<file path="src/rtl/hamming_acc_unit.sv">
// rtl/hamming_acc_unit.sv - multi-cycle per-lane Hamming distance / accumulate / window-average unit
//
// Purpose: computes per-lane popcounts of (dataa ^ datab), sums them into D,
// and depending on opcode n clears state (0), accumulates D with saturation
// and pushes it into a sliding window (1), returns the window average (2), or
// returns the packed per-lane distances (3).
//
// Ports:
//   clk     - rising-edge clock
//   reset   - asynchronous active-low reset
//   clk_en  - clock qualifier; FSM and all registers hold while low
//   start   - instruction issue, accepted only in IDLE with clk_en high
//   dataa   - census word A (DATA_W)
//   datab   - census word B (DATA_W)
//   n       - opcode (2 bits)
//   result  - instruction result (DATA_W), held until the next op's update
//   done    - high for one qualified cycle when result is valid
//
// Build option: define HAMMING_WINDOW_EN to build the sliding window used by
// AVG; without it AVG returns 0 and ACC only updates the accumulator.

module hamming_acc_unit #(
  parameter int DATA_W = 32,
  parameter int LANES  = 4,
  parameter int ACC_W  = 16,
  parameter int WIN    = 4
) (
  input  logic              clk,
  input  logic              reset,
  input  logic              clk_en,
  input  logic              start,
  input  logic [DATA_W-1:0] dataa,
  input  logic [DATA_W-1:0] datab,
  input  logic [1:0]        n,
  output logic [DATA_W-1:0] result,
  output logic              done
);

  localparam int LW    = DATA_W / LANES;
  localparam int PW    = $clog2(LW + 1);      // per-lane popcount width
  localparam int DW    = $clog2(DATA_W + 1);  // total distance width
  localparam int EXT_W = ((ACC_W > DW) ? ACC_W : DW) + 1;

  localparam logic [1:0] OP_CLEAR = 2'd0;
  localparam logic [1:0] OP_ACC   = 2'd1;
  localparam logic [1:0] OP_AVG   = 2'd2;

  // Illegal parameter combinations stop elaboration.
  if ((DATA_W % LANES) != 0 || LW < 2 || ACC_W > DATA_W ||
      WIN < 2 || WIN > 64 || (WIN & (WIN - 1)) != 0) begin : g_bad_cfg
    $error("hamming_acc_unit: illegal parameter set");
  end

  typedef enum logic [1:0] {IDLE, S1, S2, DONE} state_t;
  state_t state, state_nx;

  logic [DATA_W-1:0]           a_q, b_q, x_q;
  logic [1:0]                  op_q;
  logic [LANES-1:0][PW-1:0]    pop_c, pop_q;
  logic [DW-1:0]               d_total;
  logic [ACC_W-1:0]            acc_q, acc_nx;
  logic [EXT_W-1:0]            acc_ext;
  logic [DATA_W-1:0]           lanes_word, avg_word;

  // FSM state register
  always_ff @(posedge clk or negedge reset) begin
    if (!reset)      state <= IDLE;
    else if (clk_en) state <= state_nx;
  end

  // FSM next state; start outside IDLE is simply not looked at
  always_comb begin
    state_nx = state;
    case (state)
      IDLE:    if (start) state_nx = S1;
      S1:      state_nx = S2;
      S2:      state_nx = DONE;
      DONE:    state_nx = IDLE;
      default: state_nx = IDLE;
    endcase
  end

  assign done = (state == DONE);
  assign x_q  = a_q ^ b_q;

  // Per-lane popcounts of the captured operands
  always_comb begin
    pop_c = '0;
    for (int i = 0; i < LANES; i++)
      for (int j = 0; j < LW; j++)
        pop_c[i] = pop_c[i] + PW'(x_q[i*LW + j]);
  end

  // Lane sum and packed lane word from the registered popcounts
  always_comb begin
    d_total    = '0;
    lanes_word = '0;
    for (int i = 0; i < LANES; i++) begin
      d_total                = d_total + DW'(pop_q[i]);
      lanes_word[i*LW +: LW] = LW'(pop_q[i]);
    end
  end

  // Saturating accumulate, computed one bit wider than either operand
  always_comb begin
    acc_ext = EXT_W'(acc_q) + EXT_W'(d_total);
    if (acc_ext > EXT_W'({ACC_W{1'b1}})) acc_nx = {ACC_W{1'b1}};
    else                                 acc_nx = acc_ext[ACC_W-1:0];
  end

  // Datapath registers
  always_ff @(posedge clk or negedge reset) begin
    if (!reset) begin
      a_q    <= '0;
      b_q    <= '0;
      op_q   <= '0;
      pop_q  <= '0;
      acc_q  <= '0;
      result <= '0;
    end else if (clk_en) begin
      if (state == IDLE && start) begin
        a_q  <= dataa;
        b_q  <= datab;
        op_q <= n;
      end
      if (state == S1) pop_q <= pop_c;
      if (state == S2) begin
        case (op_q)
          OP_CLEAR: begin
            acc_q  <= '0;
            result <= '0;
          end
          OP_ACC: begin
            acc_q  <= acc_nx;
            result <= DATA_W'(acc_nx);
          end
          OP_AVG:  result <= avg_word;
          default: result <= lanes_word;
        endcase
      end
    end
  end

`ifdef HAMMING_WINDOW_EN
  localparam int LOG_WIN = $clog2(WIN);
  localparam int SUM_W   = ACC_W + LOG_WIN;

  // Ring buffer of recent distances; wptr_q always points at the oldest entry.
  logic [DW-1:0]      win_q [WIN];
  logic [LOG_WIN-1:0] wptr_q;
  logic [SUM_W-1:0]   wsum_q;

  always_ff @(posedge clk or negedge reset) begin
    if (!reset) begin
      for (int i = 0; i < WIN; i++) win_q[i] <= '0;
      wptr_q <= '0;
      wsum_q <= '0;
    end else if (clk_en && state == S2) begin
      if (op_q == OP_CLEAR) begin
        for (int i = 0; i < WIN; i++) win_q[i] <= '0;
        wptr_q <= '0;
        wsum_q <= '0;
      end else if (op_q == OP_ACC) begin
        win_q[wptr_q] <= d_total;
        wptr_q        <= wptr_q + LOG_WIN'(1);
        wsum_q        <= wsum_q + SUM_W'(d_total) - SUM_W'(win_q[wptr_q]);
      end
    end
  end

  assign avg_word = DATA_W'(wsum_q >> LOG_WIN);
`else
  assign avg_word = '0;
`endif

endmodule

</file>
<file path="config.mk">
export PLATFORM = asap7
export DESIGN_NAME = hamming_acc_unit
export DESIGN_NICKNAME = d
export VERILOG_FILES = /design/src/rtl/hamming_acc_unit.sv
export SDC_FILE = /design/constraint.sdc
export NUM_CORES = 1
export LEC_CHECK = 0
export ABC_AREA = 1
export BUFFER_PORTS_ARGS = -buffer_cell BUFx2_ASAP7_75t_R
export CAP_MARGIN = 20
export CORE_ASPECT_RATIO = 0.7
export CORE_MARGIN = 1.5
export CORE_UTILIZATION = 35
export CORNER = WC
export DETAILED_ROUTE_END_ITERATION = 8
export SLEW_MARGIN = 30
export SYNTH_ARGS = -nofsm -noshare
export SYNTH_HDL_FRONTEND = slang
export SYNTH_SLANG_ARGS = --single-unit
</file>
<file path="constraint.sdc">
# times in ps, capacitances in fF
create_clock -name clk -period 2130 [get_ports clk]
set_clock_uncertainty 5 [all_clocks]
set_input_delay 106.5 -clock clk [delete_from_list [all_inputs] [get_ports clk]]
set_output_delay 106.5 -clock clk [all_outputs]
set_load 1 [all_outputs]
</file>
<file path="asap7_excerpts/config.mk">
# Some lines of asap7/config.mk
# The design's config.mk overrides what is set with ?=.
export DONT_USE_CELLS          = *x1p*_ASAP7* *xp*_ASAP7*
export DONT_USE_CELLS          += SDF* ICG*
export PLACE_DENSITY ?= 0.60
export MIN_ROUTING_LAYER       ?= M2
export MIN_CLK_ROUTING_LAYER   ?= M4
export MAX_ROUTING_LAYER       ?= M7
</file>
<file path="asap7_excerpts/tech.lef">
# Some lines of asap7/lef/asap7_tech_1x_201209.lef
LAYER M1
  TYPE ROUTING ;
  DIRECTION VERTICAL ;
  PITCH 0.036 ;
  WIDTH 0.018 ;
END M1
LAYER M2
  TYPE ROUTING ;
  DIRECTION HORIZONTAL ;
  WIDTH 0.018 ;
  PITCH 0.045 0.036 ;
END M2
LAYER M3
  TYPE ROUTING ;
  DIRECTION VERTICAL ;
  PITCH 0.036 ;
  WIDTH 0.018 ;
END M3
LAYER M4
  TYPE ROUTING ;
  DIRECTION HORIZONTAL ;
  PITCH 0.048 ;
  WIDTH 0.024 ;
END M4
LAYER M5
  TYPE ROUTING ;
  DIRECTION VERTICAL ;
  PITCH 0.048 ;
  WIDTH 0.024 ;
END M5
LAYER M6
  TYPE ROUTING ;
  DIRECTION HORIZONTAL ;
  PITCH 0.064 ;
  WIDTH 0.032 ;
END M6
LAYER M7
  TYPE ROUTING ;
  DIRECTION VERTICAL ;
  PITCH 0.064 ;
  WIDTH 0.032 ;
  TYPE ROUTING ;
  DIRECTION VERTICAL ;
END M7
# Some lines of asap7/lef/asap7sc7p5t_28_R_1x_220121a.lef
SITE asap7sc7p5t
  CLASS CORE ;
  SIZE 0.054 BY 0.270 ;
END asap7sc7p5t
</file>
<file path="asap7_excerpts/setRC.tcl">
# Some lines of asap7/setRC.tcl
# Resistance in kohm and capacitance in fF, per um of wire. Final timing uses extracted values instead.
set_layer_rc -layer M2 -resistance 4.62311E-02 -capacitance 1.84542E-01
set_layer_rc -layer M3 -resistance 3.63251E-02 -capacitance 1.53955E-01
set_layer_rc -layer M4 -resistance 2.03083E-02 -capacitance 1.89434E-01
set_layer_rc -layer M5 -resistance 1.93005E-02 -capacitance 1.71593E-01
set_layer_rc -layer M6 -resistance 1.18619E-02 -capacitance 1.76146E-01
set_layer_rc -layer M7 -resistance 1.25311E-02 -capacitance 1.47030E-01
set_wire_rc -signal -resistance 3.23151E-02 -capacitance 1.73323E-01
set_wire_rc -clock -resistance 5.13971E-02 -capacitance 1.44549E-01
</file>
<file path="asap7_excerpts/cells.lib">
/* Parts of the Liberty data used for synthesis and timing (excerpt, values as in the source).
   Cells: for some kinds of gate, the type with the most total area after synthesis (run 1). Some
   cells of the worst setup path after synthesis (run 1) are included. Delay tables are given for
   some arcs of that path, cut to the rows and columns near its slews and loads. Of an arc's
   conditions, only those that set its delay on the path are kept. The other tables are samples, cut
   to their first index points. All files have the units and conditions of the first. Other cells,
   attributes and tables are omitted. */
/* asap7/lib/NLDM/asap7sc7p5t_AO_RVT_SS_nldm_211120.lib.gz */
library (asap7sc7p5t_AO_RVT_SS_nldm_211120) {
  delay_model : table_lookup;
  capacitive_load_unit (1,ff);
  leakage_power_unit : "1pW";
  time_unit : "1ps";
  voltage_unit : "1V";
  input_threshold_pct_fall : 50;
  input_threshold_pct_rise : 50;
  nom_temperature : 100;
  nom_voltage : 0.63;
  output_threshold_pct_fall : 50;
  output_threshold_pct_rise : 50;
  slew_lower_threshold_pct_fall : 10;
  slew_lower_threshold_pct_rise : 10;
  slew_upper_threshold_pct_fall : 90;
  slew_upper_threshold_pct_rise : 90;
  operating_conditions (PVT_0P63V_100C) {
    process : 1;
    temperature : 100;
    voltage : 0.63;
  }
  lu_table_template (delay_template_7x7_x1) {
    variable_1 : input_net_transition;
    variable_2 : total_output_net_capacitance;
  }
  cell (AO21x1_ASAP7_75t_R) {
    area : 0.08748;
    leakage_power () {
      value : 1595.57;
    }
    pin (Y) {
      direction : output;
      function : "(A1 * A2) + (B)";
      max_capacitance : 46.08;
      timing () {
        related_pin : "A2";
        timing_sense : positive_unate;
        timing_type : combinational;
        cell_fall (delay_template_7x7_x1) {
          index_1 ("5, 10, 20");
          index_2 ("0.72, 1.44, 2.88");
          values ( \
            "28.6796, 33.2512, 41.1163", \
            "29.8134, 34.3991, 42.2846", \
            "32.7014, 37.2763, 45.1823" \
          );
        }
      }
    }
    pin (A1) {
      direction : input;
      capacitance : 0.514506;
    }
    pin (A2) {
      direction : input;
      capacitance : 0.528252;
    }
    pin (B) {
      direction : input;
      capacitance : 0.529141;
    }
  }
}
/* asap7/lib/NLDM/asap7sc7p5t_OA_RVT_SS_nldm_211120.lib.gz */
library (asap7sc7p5t_OA_RVT_SS_nldm_211120) {
  lu_table_template (delay_template_7x7_x1) {
    variable_1 : input_net_transition;
    variable_2 : total_output_net_capacitance;
  }
  cell (OAI21x1_ASAP7_75t_R) {
    area : 0.11664;
    pin (Y) {
      direction : output;
      function : "(!A1 * !A2) + (!B)";
      max_capacitance : 46.08;
      timing () {
        related_pin : "B";
        timing_sense : negative_unate;
        timing_type : combinational;
        when : "(!A1 * A2)";
        cell_rise (delay_template_7x7_x1) {
          index_1 ("20, 40");
          index_2 ("0.72, 1.44");
          values ( \
            "13.127, 16.0985", \
            "17.3281, 21.4782" \
          );
        }
      }
    }
    pin (A1) {
      direction : input;
      capacitance : 1.02824;
    }
    pin (A2) {
      direction : input;
      capacitance : 0.874367;
    }
    pin (B) {
      direction : input;
      capacitance : 1.16756;
    }
  }
}
/* asap7/lib/NLDM/asap7sc7p5t_SEQ_RVT_SS_nldm_220123.lib */
library (asap7sc7p5t_SEQ_RVT_SS_nldm_220123) {
  lu_table_template (delay_template_7x7) {
    variable_1 : input_net_transition;
    variable_2 : total_output_net_capacitance;
  }
  power_lut_template (passive_power_template_7x1) {
    variable_1 : input_transition_time;
  }
  cell (DFFASRHQNx1_ASAP7_75t_R) {
    area : 0.37908;
    leakage_power () {
      value : 4004.39;
    }
    pin (QN) {
      direction : output;
      function : "IQN";
      max_capacitance : 46.08;
      timing () {
        related_pin : "CLK";
        timing_sense : non_unate;
        timing_type : rising_edge;
        cell_rise (delay_template_7x7) {
          index_1 ("5, 10");
          index_2 ("1.44, 2.88");
          values ( \
            "83.5419, 97.0244", \
            "85.3986, 98.8772" \
          );
        }
      }
    }
    pin (CLK) {
      direction : input;
      capacitance : 0.433982;
      internal_power () {
        when : "(!D * !RESETN * !SETN * !QN)";
        rise_power (passive_power_template_7x1) {
          index_1 ("5, 10");
          values ( \
            "0.212268, 0.210696" \
          );
        }
      }
    }
    pin (D) {
      direction : input;
      capacitance : 0.527811;
    }
    pin (RESETN) {
      direction : input;
      capacitance : 0.704025;
    }
    pin (SETN) {
      direction : input;
      capacitance : 1.02641;
    }
    ff (IQN,IQNN) {
      clear : "!SETN";
      clocked_on : "CLK";
      next_state : "!D";
      preset : "!RESETN";
    }
  }
}
/* asap7/lib/NLDM/asap7sc7p5t_SIMPLE_RVT_SS_nldm_211120.lib.gz */
library (asap7sc7p5t_SIMPLE_RVT_SS_nldm_211120) {
  lu_table_template (delay_template_7x7_x1) {
    variable_1 : input_net_transition;
    variable_2 : total_output_net_capacitance;
  }
  power_lut_template (power_template_7x7_x1) {
    variable_1 : input_transition_time;
    variable_2 : total_output_net_capacitance;
  }
  cell (FAx1_ASAP7_75t_R) {
    area : 0.20412;
    pin (CON) {
      direction : output;
      function : "(!A * !B) + (!A * !CI) + (!B * !CI)";
      max_capacitance : 46.08;
      timing () {
        related_pin : "B";
        timing_sense : negative_unate;
        timing_type : combinational;
        when : "(!A * CI)";
        cell_rise (delay_template_7x7_x1) {
          index_1 ("20, 40");
          index_2 ("1.44, 2.88");
          values ( \
            "44.8425, 63.7825", \
            "50.8346, 69.5097" \
          );
        }
      }
    }
    pin (SN) {
      direction : output;
      function : "(A * B * !CI) + (A * !B * CI) + (!A * B * CI) + (!A * !B * !CI)";
      max_capacitance : 46.08;
    }
    pin (A) {
      direction : input;
      capacitance : 1.68142;
    }
    pin (B) {
      direction : input;
      capacitance : 1.83977;
    }
    pin (CI) {
      direction : input;
      capacitance : 1.3961;
    }
  }
  cell (NOR2x1_ASAP7_75t_R) {
    area : 0.08748;
    leakage_power () {
      value : 1352.53;
    }
    pin (Y) {
      direction : output;
      function : "(!A * !B)";
      max_capacitance : 46.08;
      internal_power () {
        related_pin : "B";
        rise_power (power_template_7x7_x1) {
          index_1 ("5, 10");
          index_2 ("0.72, 1.44");
          values ( \
            "0.179063, 0.181669", \
            "0.174262, 0.177388" \
          );
        }
      }
    }
    pin (A) {
      direction : input;
      capacitance : 0.940205;
    }
    pin (B) {
      direction : input;
      capacitance : 0.955654;
    }
  }
}
</file>
=== The excerpt's cells in the synthesized netlist (run 1) ===
{| class="wikitable"
|+ Cells by type
! cell type !! count !! total area (um2)
|-
| DFFASRHQNx1 || 124 || 47.006
|-
| NOR2x1 || 95 || 8.311
|-
| AO21x1 || 93 || 8.136
|-
| FAx1 || 25 || 5.103
|-
| OAI21x1 || 42 || 4.899
|-
| types not in the excerpt (27) || 307 || 27.994
|-
| total || 686 || 101.448
|}

=== Worst setup path after synthesis (run 1), arc by arc ===
OpenSTA, ideal clock, no wires.

* Kind: reg2reg
* Launch clock arrival: 0.0 ps

{| class="wikitable"
|+ Arcs
! cell type !! arc !! edges !! input transition (ps) !! output load (fF) !! arc delay (ps)
|-
| DFFASRHQNx1 || CLK to QN || rise to rise || 0.0 || 2.12 || 88.0
|-
| INVx1 || A to Y || rise to fall || 51.3 || 1.84 || 28.6
|-
| FAx1 || B to CON || fall to rise || 30.4 || 1.84 || 53.2
|-
| FAx1 || CON to SN || rise to fall || 84.3 || 0.58 || 30.9
|-
| INVx1 || A to Y || fall to rise || 37.0 || 1.39 || 25.4
|-
| FAx1 || CI to CON || rise to fall || 30.0 || 1.84 || 38.3
|-
| FAx1 || CON to SN || fall to rise || 55.7 || 0.58 || 29.4
|-
| INVx1 || A to Y || rise to fall || 53.6 || 1.40 || 26.1
|-
| FAx1 || CI to CON || fall to rise || 27.1 || 3.88 || 75.2
|-
| FAx1 || CON to SN || rise to fall || 139.5 || 1.55 || 52.1
|-
| INVx1 || A to Y || fall to rise || 62.5 || 2.32 || 39.4
|-
| FAx1 || CI to CON || rise to fall || 48.5 || 1.78 || 44.0
|-
| MAJx2 || C to Y || fall to fall || 57.3 || 0.88 || 52.6
|-
| MAJx2 || C to Y || fall to fall || 18.5 || 1.72 || 46.2
|-
| OAI21x1 || A2 to Y || fall to rise || 20.9 || 9.28 || 73.6
|-
| NAND3x2 || A to Y || rise to fall || 140.1 || 3.64 || 38.1
|-
| BUFx6f || A to Y || fall to fall || 50.1 || 5.76 || 41.7
|-
| AO21x1 || A2 to Y || fall to fall || 18.2 || 2.34 || 41.7
|-
| OAI21x1 || B to Y || fall to rise || 30.7 || 0.53 || 14.4
|}

* Data arrival time: 838.9 ps
* Required time: 2085.2 ps
* Slack: 1246.3 ps

==> key figures, run 1 <==
Run status
  – Status: finished, final reports clean

Final layout
  – Fillcell total: 1458
  – Layout area overhead: 23.80%
  – # diodes: 0
  – Fraction of layout cells with a size suffix above 1: 0.2947
  – Final #Nets: 1056
  – Utilization of the core after routing: 0.4406

CTS
  – Clk root buf: BUFx4
  – CTS Sinks: 124
  – Maximum root-to-sink buffer count: 2
  – Reg clk slew, reported paths: 23 ps
  – Worst-Skew Late Latency: 127 ps
  – CTS buffer count: 17
  – TritonCTS clock tree: built
  – CTS H-Tree Depth: 4

Logic synthesis
  – Top_reg_cell synth: DFFASRHQNx1
  – Post-Syn Instances: 686
  – Mean area per synthesized cell: 0.1479 sq um
  – Leading area contributor after synthesis: DFFASRHQNx1
  – Count leader, synth: DFFASRHQNx1
  – Syn. warnings: 1
  – Yosys cell types: 32
  – Post-synthesis cell area: 101.4 sq um
  – Seq cells post-synth: 124
  – Synth top area share: 0.4634
  – Post-synth top cells: 124 x DFFASRHQNx1, 103 x INVx1, 95 x NOR2x1
  – Async set-reset flop share out of synthesis: 1.000
  – Synth area leaders: DFFASRHQNx1 46%, NOR2x1 8.2%, AO21x1 8.0%
  – Sequential share of the synthesized area: 0.4634

GRT
  – Largest net degree at the start of global routing: 72
  – First-pass GRT wire length: 3160 um
  – Vias in the first global route: 5973
  – Gr usage total: 0.06259
  – GR Overflow Total: 0

STA
  – Setup TNS: 0 ps
  – Max Freq: 1016 MHz
  – Part of the cycle the worst path needs: 0.4619
  – Slew of the pin with the lowest slew margin: 204.0 ps
  – RSZ-0062 raised after global routing: no
  – Final setup viols: 0
  – Max-slew violation count: 0
  – Max_slew headroom: 0.3627
  – Crit path time final: 983.9 ps
  – Worst setup margin: 1146 ps
  – Final Hold Viols: 0

Critical path
  – Required time worst endpoint: 2211 ps
  – Worst-path maximum fanout: 13
  – Crit-path cells: INVx1 > FAx1 > INVx1 > FAx1 > INVx1 > FAx1 > INVx1 > FAx1 > MAJx2 > MAJx2 > OAI21x1 > NAND3x2 > INVx2 > OAI21x1 > OAI21x1
  – Startpoint types: flip-flop
  – R2r setup slk: 1146 ps
  – Slowest cell on the critical path: FAx1
  – CP max stage delay: 138 ps
  – Crit Path Class: flip-flop to flip-flop
  – CP Capture Type: flip-flop
  – Arrival time worst endpoint: 1065 ps

Flow run
  – Max capacitance violation total: 0

Drt
  – Wire length after detailed routing: 2029 um
  – Vias: 6688
  – First-pass DRT Iterations: 4
  – DR WL/cell: 1.882 um
  – Initial DRC count: 130
  – DR DRC count: 0
  – Post-route ant nets: 0
  – Vias per Instance: 6.204

Die
  – IO Count: 103
  – Chip height: 17.24 um
  – Die X: 23.35 um
  – Core area: 285.1 sq um
  – Initial Util: 0.3559
  – Rows: 52
  – Die Area: 402.6 sq um

Worst hold path
  – Worst hold path class: primary input to async pin

Placement
  – Routability cong.: 0.5409
  – DP HPWL: 1501 um
  – PortBufs: 94
  – Place WS: 1148 ps
[registers in the layout (all words and copies together) (netlist names)]
signal and cells:
lanes_word 16, op_q 2, result 24, b_q 32
acc_q 16, state 2, a_q 32
[worst max-delay path: cells and delay by family, from the launching register on]
family / cells / cell delay (ps)
AND/OR/NAND/NOR: 1 / 70
adder cells (fa/ha/maj): 6 / 445
buffers and inverters: 5 / 184
flip-flops: 1 / 101
AO/OA/AOI/OAI: 3 / 133
[area by class of cell]
cell class	count	area [sq um]	share of cell area
clock inverters	8	0.6561	0.005224
inverters	105	4.636	0.03692
well taps	104	3.033	0.02415
multi-input cells	418	46.89	0.3733
flip-flops and latches	124	47.01	0.3743
clock buffers	24	4.549	0.03622
tie cells	132	5.774	0.04597
repair buffers	163	13.05	0.1039
[through the flow]
stage	std cells	hold WS [ps]	instance area, sq um
2_1_floorplan	816	73.25	107.1
5_1_grt	1078	0.007147	125.6
6_report	1078	3.294	125.6
3_5_place_dp	984	77.10	114.9
3_3_place_gp	982	76.53	114.7
4_1_cts	1016	0.4003	120.1
[metal layers]
layer,GRT usage,vias up,wire length (um)
M5,0.02274,0,74
M2,0.1672,3765,923
M3,0.09749,321,859
M6,0,0,0
M4,0.02556,74,171
M7,0,-,0
M1,-,2528,-
[repair_timing]
item                      CTS  global route
setup buffers               0             0
gates resized for setup     0             0
hold endpoints to repair    0            58
hold buffers                0            58
[final timing paths]
check	from	endpoint	cells past startpoint
worst min register to register	lanes_word[18]	lanes_word[18]	1
worst max register to register	lanes_word[2]	acc_q[9]	15
max in group asynchronous	reset	b_q[3]	4
worst min-delay path	reset	state[1]	1
min in group clk	datab[3]	b_q[3]	2
worst max-delay path	lanes_word[2]	acc_q[9]	15
[cell usage in the layout, fill, tap and decap left out, types with 9 or more instances in the layout]
master       instances
AO21x1              93
OAI21x1             42
XOR2x2              47
TIEHIx1            124
FAx1                25
NOR2x1              95
OA21x2              15
DFFASRHQNx1        124
INVx1              102
AND2x2              13
OAI22x1              9
NAND2x1             15
AOI21x1             13
BUFx2              154
AND3x1              15
BUFx10              18
[cell families after synthesis]
logic type	Yosys count	share of synthesized area
fa+ha+maj	28	0.05418
other cells	2	0.0008623
buf+inv	142	0.07358
xor+xnor	53	0.08379
compound gates	182	0.1851
flops	124	0.4634
simple gates	155	0.1391
Power of run 1 is left out: the tool's default activity adds up to more than one toggle a clock period on the data nets, which glitch-free logic cannot reach.
==> run 2: changes to the inputs <==
==> constraint.sdc (replaced) <==
# times in ps, capacitances in fF
create_clock -name clk -period 970 [get_ports clk]
set_clock_uncertainty 5 [all_clocks]
set_input_delay 48.5 -clock clk [delete_from_list [all_inputs] [get_ports clk]]
set_output_delay 48.5 -clock clk [all_outputs]
set_load 1 [all_outputs]
==> run 2 against run 1 <==
Count of clock-buffer cells in the layout rose by 2. Sequential share of layout area fell by 3.0 points. Global-route usage rose by 0.40 points. Core utilization rose by 3.8 points. Register-to-register slack got worse by 1100 ps. Sequential cell count did not move. Die area did not move. First-iteration DRC count rose by 6.9%. Non-clock buffer count rose by 149. Cell area rose by 8.7%. Fmax rose by 8.2%. Setup slack got worse by 1100 ps.
==> key figures, run 2 (synthesized netlist as in run 1, its figures left out) <==
Final layout
  – # diodes: 0 (unchanged)
  – Fraction of layout cells with a size suffix above 1: 0.3882 (was 0.2947)
  – Most common cell after layout, fill and taps aside: BUFx2 (unchanged)
  – Final #Nets: 1205 (was 1056)
  – Highest-count cells in the layout ignoring fill and taps: 305 x BUFx2, 124 x DFFASRHQNx1, 124 x TIEHIx1 (was 154 x BUFx2, 124 x DFFASRHQNx1, 124 x TIEHIx1)
  – Layout area overhead: 34.52% (was 23.80%)
  – Largest registers: a_q: 32 flops, b_q: 32 flops, result: 24 flops (unchanged)

CTS
  – CTS buffer count: 17 (unchanged)
  – TritonCTS clock tree: built (unchanged)
  – Clk root buf: BUFx4 (unchanged)
  – CTS Sinks: 124 (unchanged)
  – Maximum root-to-sink buffer count: 2 (unchanged)
  – CTS H-Tree Depth: 4 (unchanged)
  – Worst-Skew Late Latency: 124 ps (was 127 ps)
  – Reg clk slew, reported paths: 22 ps (was 23 ps)

Critical path
  – Arrival time worst endpoint: 989 ps (was 1065 ps)
  – Required time worst endpoint: 1050 ps (was 2211 ps)
  – Slowest cell on the critical path: FAx1 (unchanged)
  – Most used cell, CP: FAx1
  – CP Capture Type: flip-flop (unchanged)
  – Crit Path Class: flip-flop to flip-flop (unchanged)
  – Crit-path cells: INVx1 > FAx1 > INVx1 > FAx1 > INVx1 > FAx1 > NOR2x1 > FAx1 > MAJx2 > MAJx2 > OAI21x1 > BUFx2 > NAND2x1 > XOR2x2 > OAI21x1 > OAI21x1 (was INVx1 > FAx1 > INVx1 > FAx1 > INVx1 > FAx1 > INVx1 > FAx1 > MAJx2 > MAJx2 > OAI21x1 > NAND3x2 > INVx2 > OAI21x1 > OAI21x1)
  – Startpoint types: flip-flop (unchanged)
  – Top delay family on crit path: adder cells (unchanged)
  – Worst-path maximum fanout: 6 (was 13)
  – WP buf/inv: 4 (was 5)
  – CP max stage delay: 134 ps (was 138 ps)

Die
  – Rows: 52 (unchanged)
  – Die X: 23.35 um (unchanged)
  – Chip height: 17.24 um (unchanged)
  – Initial Util: 0.3559 (unchanged)
  – Core area: 285.1 sq um (unchanged)
  – Die Area: 402.6 sq um (unchanged)
  – IO Count: 103 (unchanged)

Drt
  – Vias: 7294 (was 6688)
  – DR DRC count: 0 (unchanged)
  – Vias per Instance: 5.945 (was 6.204)
  – Initial DRC count: 139 (was 130)
  – Wire length after detailed routing: 2129 um (was 2029 um)
  – DR WL/cell: 1.735 um (was 1.882 um)
  – Post-route ant nets: 0 (unchanged)
  – First-pass DRT Iterations: 2 (was 4)

Placement
  – Routability cong.: 0.5370 (was 0.5409)
  – DP HPWL: 1498 um (was 1501 um)
  – PortBufs: 94 (unchanged)

STA
  – Final Hold Viols: 0 (unchanged)
  – Max-slew violation count: 0 (unchanged)
  – RSZ-0062 raised after global routing: no (unchanged)
  – Max_slew headroom: 0.3800 (was 0.3627)
  – Slew of the pin with the lowest slew margin: 198.4 ps (was 204.0 ps)
  – Setup TNS: 0 ps (unchanged)
  – Max Freq: 1100 MHz (was 1016 MHz)
  – Crit path time final: 909.4 ps (was 983.9 ps)
  – Part of the cycle the worst path needs: 0.9375 (was 0.4619)
  – Final setup viols: 0 (unchanged)

GRT
  – Gr busiest metal: M2 (unchanged)
  – M2 Track Usage GR: 0.1629 (was 0.1672)
  – First-pass GRT wire length: 3470 um (was 3160 um)
  – Vias in the first global route: 7249 (was 5973)
  – Grt M4 use: 0.02808 (was 0.02556)
  – Gr usage total: 0.06664 (was 0.06259)
  – GR Overflow Total: 0 (unchanged)
  – GRT M3 Usage: 0.1206 (was 0.09749)
  – Largest net degree at the start of global routing: 64 (was 72)

Worst hold path
  – Worst hold path class: primary input to async pin (unchanged)

Run status
  – Status: finished, final reports clean (unchanged)

Flow run
  – Max capacitance violation total: 0 (unchanged)
## run 2: per-layer routing
| layer | up-vias | share of wire | wire, um |
|---|---|---|---|
| M7 | - | 0 | 0 |
| M6 | 0 | 0 | 0 |
| M5 | 0 | 0.030 | 64 |
| M4 | 72 | 0.082 | 175 |
| M3 | 311 | 0.45 | 968 |
| M2 | 4086 | 0.43 | 922 |
| M1 | 2825 | - | - |
## run 2: layout make-up
| type | instances | area [sq um] |
|---|---|---|
| clock buffers | 26 | 5.118 |
| clock inverters | 6 | 0.4957 |
| fillers | 1488 | 148.6 |
| inverters | 105 | 4.636 |
| multi-input cells | 418 | 46.89 |
| flip-flops and latches | 124 | 47.01 |
| well taps | 104 | 3.033 |
| tie cells | 132 | 5.774 |
| repair buffers | 312 | 23.52 |
## run 2: stage by stage
stage                 util  instances  hold WS [ps]  area [sq um]  setup WS (ps)
floorplan                -        816         15.25         107.1          86.27
detailed placement  0.4060        989         76.92         115.7          46.44
global placement    0.4037        987         76.64         115.1          54.52
finish              0.4787       1227         4.433         136.5          60.63
CTS                 0.4767       1219       0.03786         135.9          43.07
global route        0.4787       1227       0.06506         136.5          13.95
## run 2: timing repair
action	in CTS	in global routing
hold endpoints to repair	129	6
hold buffers	198	6
endpoints found under the setup margin	0	4
setup buffers	0	2
## run 2: final timing paths
check                      depth (start not counted)  startpoint       end  slack (ps)
setup reg to reg                                  16    acc_q[1]  acc_q[8]          61
hold reg to reg                                    1    acc_q[1]  acc_q[1]          76
min in group clk                                   4    dataa[4]    a_q[4]           8
hold / removal                                     4       reset   b_q[27]           4
max in group asynchronous                          4       reset   b_q[20]         872
setup / recovery                                  16    acc_q[1]  acc_q[8]          61
## run 2: worst reg2reg max path: cells and delay by family, from the launching register on
kind	cells	stage delay [ps]
buf+inv	4	153
compound gates	3	84
flops	1	98
fa+ha+maj	6	411
xor+xnor	1	52
simple gates	2	68
Power of run 2 is left out for the same reason.
==> run 3: changes to the inputs <==
--- a/config.mk
+++ b/config.mk
@@ -5,10 +5,8 @@
 export SDC_FILE = /design/constraint.sdc
 export NUM_CORES = 1
 export LEC_CHECK = 0
-export ABC_AREA = 1
 export BUFFER_PORTS_ARGS = -buffer_cell BUFx2_ASAP7_75t_R
 export CAP_MARGIN = 20
-export CORE_ASPECT_RATIO = 0.7
 export CORE_MARGIN = 1.5
 export CORE_UTILIZATION = 35
 export CORNER = WC
==> run 3 against run 2 <==
Setup slack worse by 35 ps. Routed wire length rose by 0.42%. Synthesized area grew 0.10%. Count of clock-buffer cells in the layout down 8. Via count is 1.7% higher. Fmax decreased by 3.7%. Global-route usage decreased by 0.12 points. Final cell count up 0.81%. Largest cell class is now multi-input combinational cells. Synthesized cell count is 2.0% lower. Non-clock buffer count grew 6. Sequential cell count unchanged.
==> key figures, run 3 <==
CTS
  – TritonCTS clock tree: built (unchanged)
  – Worst-Skew Late Latency: 125 ps (was 124 ps)
  – Maximum root-to-sink buffer count: 2 (unchanged)
  – Reg clk slew, reported paths: 24 ps (was 22 ps)
  – CTS buffer count: 17 (unchanged)
  – CTS Sinks: 124 (unchanged)
  – CTS H-Tree Depth: 4 (unchanged)
  – Clk root buf: BUFx4 (unchanged)

Placement
  – Placed cells: 992 (was 989)
  – Place WS: 16.49 ps (was 46.44 ps)
  – PortBufs: 94 (unchanged)
  – DP HPWL: 1452 um (was 1498 um)
  – Routability cong.: 0.5603 (was 0.5370)

STA
  – Final setup viols: 0 (unchanged)
  – Worst setup margin: 25.77 ps (was 60.63 ps)
  – Crit path time final: 944.2 ps (was 909.4 ps)
  – Slew of the pin with the lowest slew margin: 173.6 ps (was 198.4 ps)
  – Max_slew headroom: 0.4574 (was 0.3800)
  – Hold Worst Slack: 11.88 ps (was 4.433 ps)
  – Max-slew violation count: 0 (unchanged)
  – Max Freq: 1059 MHz (was 1100 MHz)
  – Final Hold Viols: 0 (unchanged)
  – Part of the cycle the worst path needs: 0.9734 (was 0.9375)

GRT
  – Gr usage total: 0.06547 (was 0.06664)
  – Vias in the first global route: 7124 (was 7249)
  – Largest net degree at the start of global routing: 67 (was 64)
  – GR Overflow Total: 0 (unchanged)
  – First-pass GRT wire length: 3478 um (was 3470 um)

Critical path
  – Setup crit end: result[8] (was acc_q[8])
  – Worst r2r src: lanes_word[10] (was acc_q[1])
  – Most used cell, CP: FAx1 (unchanged)
  – Arrival time worst endpoint: 1051 ps (was 989 ps)
  – CP max stage delay: 120 ps (was 134 ps)
  – R2R cell count: 16 (unchanged)
  – Worst-path maximum fanout: 4 (was 6)
  – Worst setup startpoint: lanes_word[10] (was acc_q[1])
  – CP Capture Type: flip-flop (unchanged)
  – R2r setup slk: 26 ps (was 61 ps)
  – Crit-path cells: INVx2 > FAx1 > INVx1 > FAx1 > INVx1 > FAx1 > INVx1 > FAx1 > MAJx2 > MAJx2 > BUFx3 > OR4x1 > OA211x2 > OR5x1 > AND3x1 > AO21x2 (was INVx1 > FAx1 > INVx1 > FAx1 > INVx1 > FAx1 > NOR2x1 > FAx1 > MAJx2 > MAJx2 > OAI21x1 > BUFx2 > NAND2x1 > XOR2x2 > OAI21x1 > OAI21x1)
  – Slowest cell on the critical path: FAx1 (unchanged)
  – WP buf/inv: 5 (was 4)
  – Startpoint types: flip-flop (unchanged)
  – CP Depth: 16 (unchanged)
  – Required time worst endpoint: 1077 ps (was 1050 ps)
  – Reg2reg end: result[8] (was acc_q[8])
  – Top delay family on crit path: adder cells (unchanged)
  – Crit Path Class: flip-flop to flip-flop (unchanged)

Logic synthesis
  – Post-synth top cells: 124 x DFFASRHQNx1, 94 x AO21x1, 84 x INVx1 (was 124 x DFFASRHQNx1, 103 x INVx1, 95 x NOR2x1)
  – Leading area contributor after synthesis: DFFASRHQNx1 (unchanged)
  – Yosys cell types: 40 (was 32)
  – Count leader, synth: DFFASRHQNx1 (unchanged)
  – Post-synthesis cell area: 101.6 sq um (was 101.4 sq um)
  – Synth area leaders: DFFASRHQNx1 46%, AO21x1 8.1%, NOR2x1 6.5% (was DFFASRHQNx1 46%, NOR2x1 8.2%, AO21x1 8.0%)
  – Sequential share of the synthesized area: 0.4629 (was 0.4634)
  – Async set-reset flop share out of synthesis: 1.000 (unchanged)
  – Synth top area share: 0.4629 (was 0.4634)
  – Seq cells post-synth: 124 (unchanged)
  – Post-Syn Instances: 672 (was 686)
  – Top_reg_cell synth: DFFASRHQNx1 (unchanged)
  – Mean area per synthesized cell: 0.1511 sq um (was 0.1479 sq um)
  – Syn. warnings: 1 (unchanged)

Drt
  – Post-route ant nets: 0 (unchanged)
  – Initial DRC count: 151 (was 139)
  – Vias per Instance: 5.994 (was 5.945)
  – Wire length after detailed routing: 2138 um (was 2129 um)
  – DR DRC count: 0 (unchanged)
  – DR WL/cell: 1.728 um (was 1.735 um)
  – First-pass DRT Iterations: 4 (was 2)
  – Vias: 7415 (was 7294)

Die
  – Die Area: 401.3 sq um (was 402.6 sq um)
  – Rows: 62 (was 52)
  – Core area: 284.7 sq um (was 285.1 sq um)
  – IO Count: 103 (unchanged)
  – Initial Util: 0.3566 (was 0.3559)
  – Chip height: 20.03 um (was 17.24 um)
  – Die X: 20.03 um (was 23.35 um)

Final layout
  – Utilization of the core after routing: 0.4815 (was 0.4787)
  – Final #Nets: 1195 (was 1205)
  – Most common cell after layout, fill and taps aside: BUFx2 (unchanged)
  – # diodes: 0 (unchanged)
  – Layout area overhead: 35.02% (was 34.52%)
  – Post-Layout Cell Count: 1237 (was 1227)
  – Largest registers: a_q: 32 flops, b_q: 32 flops, result: 24 flops (unchanged)
  – Fraction of layout cells with a size suffix above 1: 0.4178 (was 0.3882)
  – Highest-count cells in the layout ignoring fill and taps: 311 x BUFx2, 124 x DFFASRHQNx1, 124 x TIEHIx1 (was 305 x BUFx2, 124 x DFFASRHQNx1, 124 x TIEHIx1)

Run status
  – Status: finished, final reports clean (unchanged)

Worst hold path
  – Worst hold path class: primary input to flip-flop (was primary input to async pin)

Flow run
  – Max capacitance violation total: 0 (unchanged)
-- run 3: cell families (layout without fill, tap and decap cells) --
group | Yosys count | count (layout) | synth area share
simple gates | 156 | 156 | 0.1390
xor+xnor | 57 | 57 | 0.09031
fa+ha+maj | 30 | 30 | 0.05671
other cells | 2 | 132 | 0.0008615
buf+inv | 123 | 434 | 0.06762
flops | 124 | 124 | 0.4629
compound gates | 180 | 180 | 0.1826
-- run 3: worst min-delay path by stage --
stage	end	cells after the start	startpoint
final	state[0]	5	clk_en
after detailed placement	state[0]	2	clk_en
after global routing	state[0]	5	clk_en
after floorplan	a_q[0]	0	reset
after global placement	state[0]	2	clk_en
after CTS	a_q[7]	4	dataa[7]
-- run 3: through the flow --
stage	TNS, ps	cell area [sq um]
2_1_floorplan	0	107.2
3_3_place_gp	0	115.3
3_5_place_dp	0	116.0
4_1_cts	0	136.1
5_1_grt	-11.41	137.1
6_report	0	137.1
-- run 3: final cells by class --
type | count | area [sq um]
fill | 1436 | 147.6
tap | 124 | 3.616
timing repair buffer | 318 | 24.00
sequential | 124 | 47.01
tie | 132 | 5.774
multi-input combinational | 423 | 47.59
inverter | 84 | 3.703
clock buffer | 18 | 3.441
clock inverter | 14 | 1.983
-- run 3: repair_timing --
item                       CTS  global route
hold buffers               200             5
setup buffers                0             8
hold endpoints to repair   134             5
setup endpoints to repair    0            20
-- run 3: per-layer routing --
layer  GRT usage  part of all wire  up-vias  wire (um)
M7             0                 0        -          0
M4       0.02196             0.086       60        184
M1             -                 -     2846          -
M3        0.1317              0.49      387       1050
M6             0                 0        0          0
M2        0.1494              0.39     4122        844
M5       0.01675             0.028        0         59
-- run 3: worst min-delay path, cell delays in order --
cell and delay, ps:
BUFx2 19, BUFx2 29, BUFx2 29, OAI21x1 12
BUFx2 27
Power of run 3 is left out for the same reason.
